**src/rtl/modn_counter_pkg.sv**
```systemverilog
// Shared types and step arithmetic for the modulo-N counter family.
// Used by modn_counter; see that file for the MODN_COUNTER_PRESCALE_EN option.
package modn_counter_pkg;

  typedef enum logic {
    DIR_DOWN = 1'b0,
    DIR_UP   = 1'b1
  } dir_e;

  localparam int unsigned CALC_W = 32;

  typedef struct packed {
    logic [CALC_W-1:0] value;
    logic              wrapped;
  } step_t;

  // The wrap compare happens on the current value, so MODULUS == 2**WIDTH never overflows.
  function automatic step_t next_count(input logic [CALC_W-1:0] cur,
                                       input dir_e              dir,
                                       input logic [CALC_W-1:0] modulus);
    step_t s;
    s.value   = cur;
    s.wrapped = 1'b0;
    if (dir == DIR_UP) begin
      if (cur == modulus - 32'd1) begin
        s.value   = '0;
        s.wrapped = 1'b1;
      end else begin
        s.value = cur + 32'd1;
      end
    end else begin
      if (cur == '0) begin
        s.value   = modulus - 32'd1;
        s.wrapped = 1'b1;
      end else begin
        s.value = cur - 32'd1;
      end
    end
    return s;
  endfunction

endpackage

```
**src/rtl/modn_prescaler.sv**
```systemverilog
// Enable prescaler: tick fires on every (div+1)-th enabled cycle.
// Only instantiated by modn_counter when MODN_COUNTER_PRESCALE_EN is defined.
module modn_prescaler #(
  parameter int PRESCALE_W = 4
) (
  input  logic                  clk,
  input  logic                  reset,
  input  logic                  en,
  input  logic                  clr,
  input  logic [PRESCALE_W-1:0] div,
  output logic                  tick
);

  logic [PRESCALE_W-1:0] presc;

  assign tick = en & (presc == div);

  // Lowering div below the current presc lets presc run on and wrap through zero.
  always_ff @(posedge clk or posedge reset) begin
    if (reset) begin
      presc <= '0;
    end else if (clr) begin
      presc <= '0;
    end else if (en) begin
      if (presc == div) begin
        presc <= '0;
      end else begin
        presc <= presc + PRESCALE_W'(1);
      end
    end
  end

endmodule

```
**src/rtl/modn_counter.sv**
```systemverilog
// Parametrised modulo-N up/down counter with clear, load, tc lookahead and wrap/load_err pulses.
// Optional enable prescaler and presc_div port when MODN_COUNTER_PRESCALE_EN is defined.
module modn_counter
  import modn_counter_pkg::*;
#(
  parameter int WIDTH      = 3,
  parameter int MODULUS    = 6,
  parameter int PRESCALE_W = 4
) (
  input  logic                  clk,
  input  logic                  reset,
  input  logic                  en,
  input  logic                  up_dn,
  input  logic                  clr,
  input  logic                  load,
  input  logic [WIDTH-1:0]      load_val,
`ifdef MODN_COUNTER_PRESCALE_EN
  input  logic [PRESCALE_W-1:0] presc_div,
`endif
  output logic [WIDTH-1:0]      count,
  output logic                  tc,
  output logic                  wrap,
  output logic                  load_err
);

  localparam logic [WIDTH-1:0] LAST = WIDTH'(MODULUS - 1);

  if (MODULUS < 2) begin : g_bad_modulus
    $error("modn_counter: MODULUS must be at least 2");
  end
  if (WIDTH < 1 || WIDTH >= 31 || (longint'(1) << WIDTH) < longint'(MODULUS)) begin : g_bad_width
    $error("modn_counter: WIDTH too small for MODULUS or out of range");
  end
  if (PRESCALE_W < 1) begin : g_bad_prescale
    $error("modn_counter: PRESCALE_W must be at least 1");
  end

  logic   en_eff;
  logic   at_terminal;
  logic   load_in_range;
  step_t  step;
  logic [CALC_W-1:WIDTH] unused_step_hi;

`ifdef MODN_COUNTER_PRESCALE_EN
  // Clear and load both restart the prescale phase.
  modn_prescaler #(
    .PRESCALE_W(PRESCALE_W)
  ) u_prescaler (
    .clk  (clk),
    .reset(reset),
    .en   (en),
    .clr  (clr | load),
    .div  (presc_div),
    .tick (en_eff)
  );
`else
  assign en_eff = en;
`endif

  assign step           = next_count(CALC_W'(count), dir_e'(up_dn), CALC_W'(MODULUS));
  assign unused_step_hi = step.value[CALC_W-1:WIDTH];
  assign at_terminal    = up_dn ? (count == LAST) : (count == '0);
  assign tc             = en_eff & ~clr & ~load & at_terminal;
  assign load_in_range  = ({1'b0, load_val} < (WIDTH + 1)'(MODULUS));

  // Priority is clr > load > step > hold; the pulse outputs default low every cycle.
  always_ff @(posedge clk or posedge reset) begin
    if (reset) begin
      count    <= '0;
      wrap     <= 1'b0;
      load_err <= 1'b0;
    end else begin
      wrap     <= 1'b0;
      load_err <= 1'b0;
      if (clr) begin
        count <= '0;
      end else if (load) begin
        if (load_in_range) begin
          count <= load_val;
        end else begin
          count    <= LAST;
          load_err <= 1'b1;
        end
      end else if (en_eff) begin
        count <= step.value[WIDTH-1:0];
        wrap  <= step.wrapped;
      end
    end
  end

endmodule

```
**config.mk**
```make
export PLATFORM = ihp-sg13g2
export DESIGN_NAME = modn_counter
export DESIGN_NICKNAME = d
export VERILOG_FILES = /design/src/rtl/modn_counter_pkg.sv /design/src/rtl/modn_prescaler.sv /design/src/rtl/modn_counter.sv
export SDC_FILE = /design/constraint.sdc
export NUM_CORES = 1
export LEC_CHECK = 0
export ABC_AREA = 1
export BUFFER_PORTS_ARGS = -buffer_cell sg13g2_buf_2
export CORE_AREA = 18 18 81 84
export CTS_BUF_LIST = sg13g2_buf_4 sg13g2_buf_8
export DETAILED_ROUTE_END_ITERATION = 10
export DIE_AREA = 0 0 99 102
export SKIP_LAST_GASP = 1
export SLEW_MARGIN = 25
export SYNTH_ARGS = -nofsm -noshare
export SYNTH_HDL_FRONTEND = slang
export SYNTH_SLANG_ARGS = --single-unit
```
**constraint.sdc**
```tcl
create_clock -name clk -period 0.8 [get_ports clk]
set_input_delay 0.04 -clock clk [delete_from_list [all_inputs] [get_ports clk]]
set_output_delay 0.04 -clock clk [all_outputs]
set_load 0.01 [all_outputs]
```
==> Implementation_results.wiki <==
{| class="wikitable"
! Metric !! Value
|-
| Status || complete, but fails checks
|-
| Violations in the final reports || setup timing
|-
| Biggest area consumer among synthesized cells || sg13g2_dfrbpq_1
|-
| Type of the worst setup path || flop to output port
|-
| Post-Route Hold Slack || 65.15 ps
|-
| Number of antenna repair diodes || 0
|-
| CP cell instances || nor2_2 > nand2_2 > nand2_2 > nand3b_1 > nor2_2 > buf_2
|-
| Reg power frac || 0.493
|-
| Final worst-path cycle share || 1.077
|-
| Maximum single-stage delay on the critical path || 210 ps
|-
| Worst Hold End || load_err$_DFF_PP0_
|-
| Number of global-route vias before repair || 454
|-
| Maximum buffer depth of the clock tree || 2
|-
| Clock transition at path regs || 30 ps
|-
| Final-report setup violation count || 3
|-
| Die width || 99 um
|-
| Starting density of the core || 0.1570
|-
| Gate power share || 0.231
|-
| Setup TNS || -84.83 ps
|-
| Synth Cell Area || 629.6 um2
|-
| Commonest cells after routing, fill and taps aside || 14 x sg13g2_buf_2, 12 x sg13g2_nand2_1, 8 x sg13g2_buf_1, 7 x sg13g2_inv_1, 5 x sg13g2_nand2_2
|-
| Start point of the worst hold path || load_val[1]
|-
| Internal power || 0.0005938 W
|-
| Count of mapped cells out of synthesis || 50
|-
| Register Area || 250.4 um2
|-
| Synth warnings || 1
|-
| Cells after DPL || 66
|-
| Critical R2R Capture || count[2]$_DFFE_PP0P_
|-
| Routability-driven placement congestion ratio || 0.4895
|-
| FILL cells || 306
|-
| Final design area excluding fillers || 932.6 um2
|-
| Count of placed standard cells in the final layout, fillers left out || 78
|-
| 1st-pass router iterations || 4
|-
| Max-cap violations || 0
|-
| Number of max-fanout violations in the final report || 0
|-
| Switching part of the total || 0.2288
|-
| Vias per cell || 4.923
|-
| Clock share of power || 0.276
|-
| Die height || 102 um
|-
| Global route overflow || 0
|-
| Syn nets || 59
|-
| Final number of hold-violating endpoints || 0
|-
| Fraction of final layout cells with drive strength greater than 1 || 0.4615
|-
| CTS sink count || 5
|-
| Wirelength per Cell || 21.53 um
|-
| FF-to-FF Start || count[0]$_DFFE_PP0P_
|-
| Power Density || 825.9 nW/um2
|-
| Clock insertion delay at the later pin of the skew report || 160 ps
|-
| Unrepaired setup endpoints after global routing || true
|-
| Reg-to-reg slack, setup || -20 ps
|-
| Static leakage || 194.0 nW
|-
| Clk Tree Root Cell || sg13g2_buf_4
|-
| Area of combinational cells with multiple inputs || 353.8 um2
|-
| Core occupancy in the finished layout || 0.2326
|-
| Worst path setup slack after routing || -61.57 ps
|-
| Number of antenna violations at the first check in global routing || 0
|-
| Unique masters post-synth || 16
|-
| CP Data Arrival Time || 820 ps
|-
| Required time of the critical path || 760 ps
|-
| Initial drt markers || 33
|-
| Placed cell areas || 771.1 um2
|-
| Final critical-path required period || 861.6 ps
|-
| Slew at the pin closest to its max-slew limit || 148.6 ps
|-
| Total number of placement rows || 17
|-
| Die outline area || 10100 um2
|-
| Metal3 Routed Length || 810 um
|-
| Deepest level of the CTS H-tree || 1
|-
| Top cell type's share of synthesized area || 0.3890
|-
| Final Routed Wirelength || 1679 um
|-
| Library cell contributing the largest single delay on the critical path || sg13g2_dfrbpq_2
|-
| Post-synthesis average cell area || 12.59 um2
|-
| Hold Path Depth || 3
|-
| Leading cell types by total area after synthesis || sg13g2_dfrbpq_1 39%, sg13g2_nand2_1 17%, sg13g2_inv_1 6.1%, sg13g2_o21ai_1 5.8%, sg13g2_a21oi_2 4.6%
|-
| I/O Pins || 15
|-
| Power spent charging and discharging nets || 0.0001762 W
|-
| Core outline area || 4010 um2
|-
| Number of buffer cells added on primary ports || 14
|-
| Commonest non-fill, non-tap cell in the layout || sg13g2_buf_2
|-
| Worst setup skew after layout || 2.343 ps
|-
| Placed wire-length estimate after detailed placement || 1227 um
|-
| Nature of the critical path startpoint || flop
|-
| Highest Clock Rate || 1161 MHz
|-
| Slew Viols, Final || 0
|-
| # nets final || 88
|-
| Worst-case vdd ir drop || 1.524 mV
|-
| Global-route wire length before repair || 2815 um
|-
| Largest net degree at the start of global routing || 6
|-
| Number of nets still failing antenna checks after routing || 0
|-
| Total track usage || 0.02618
|-
| Depth of the worst register-to-register path || 8
|-
| Final routed DRC violation total || 0
|-
| Peak fanout along the critical path || 4
|-
| Sequential-to-total area share from yosys stat || 0.3890
|-
| Endpoint type of the worst setup path || output port
|-
| Worst-case headroom to the max-slew limit || 0.9407
|-
| WL Metal2 || 856 um
|-
| FF+latch count, synth || 5
|-
| CTS tree || done
|-
| Number of vias after detailed routing || 384
|-
| Area growth, synth to finish || 48.13%
|-
| Kind of path behind the tightest hold check || input pin to flop
|-
| Metal4 wire len || 12 um
|-
| Cts bufs inserted || 3
|-
| Tap Cells || 0
|}
## metal layers
layer,share of wire,global-route usage
Metal3,0.48,0.04682
Metal2,0.51,0.05877
Metal4,0.0071,0
Metal5,0,0
## cell families after synthesis
logic type | share of synthesized area
AND/OR/NAND/NOR | 0.3833
AO/OA/AOI/OAI | 0.1326
buffers and inverters | 0.07205
flip-flops | 0.3890
XOR/XNOR | 0.02305
## worst max-delay path: cells and delay by family, from the launching register on
kind | cells | cell delay [ps]
DFF | 1 | 210
and+or+nand+nor | 5 | 370
buffers and inverters | 1 | 100
## sequential cells by signal, indices dropped and copies added (netlist names)
signal	count
wrap	1
load_err	1
count	3
## Yosys cell counts (all sizes together)
cell type	instances
dfrbpq	5
a21oi	4
o21ai	4
nand3b	1
xnor2	1
inv	8
nor2	6
nand2	17
nor3	2
nor2b	1
nand3	1
## power groups by stage
stage | sequential, W | clock (W) | combinational (W)
after CTS | 0.000376 | 0.000217 | 0.000157
after detailed placement | 0.000382 | 0 | 0.000121
final | 0.000379 | 0.000213 | 0.000178
after floorplan | 0.000383 | 0 | 0.0000670
after global routing | 0.000381 | 0.000232 | 0.000202
after global placement | 0.000379 | 0 | 0.000119
## stage by stage
| step | setup slack (ps) | power, W |
|---|---|---|
| after global placement | 78.63 | 0.0004984 |
| after CTS | -48.91 | 0.0007498 |
| after detailed placement | 31.64 | 0.0005031 |
| after global routing | -126.8 | 0.0008159 |
| after floorplan | 54.95 | 0.0004502 |
| final | -61.57 | 0.0007702 |
## worst max path at each step
| stage | start | end | depth (start not counted) |
|---|---|---|---|
| floorplan | count[0]$_DFFE_PP0P_ | wrap$_DFF_PP0_ | 5 |
| global placement | count[0]$_DFFE_PP0P_ | tc | 6 |
| detailed placement | count[0]$_DFFE_PP0P_ | tc | 6 |
| CTS | count[0]$_DFFE_PP0P_ | tc | 6 |
| global route | count[0]$_DFFE_PP0P_ | tc | 6 |
| finish | count[0]$_DFFE_PP0P_ | tc | 6 |
## final cells by class
| class | count | area share |
|---|---|---|
| Clock buffer | 3 | 0.04669 |
| Clock inverter | 1 | 0.005837 |
| Inverter | 8 | 0.05058 |
| Multi-Input combinational cell | 37 | 0.3794 |
| Sequential cell | 5 | 0.2685 |
| Timing Repair Buffer | 24 | 0.2490 |
## repair_timing
action	CTS	global route
setup buffers	8	1
pin swaps	2	3
setup endpoints to repair	1	4
hold buffers	0	0
resized for setup	7	5
No activity file was read; power rests on OpenSTA's default activity.
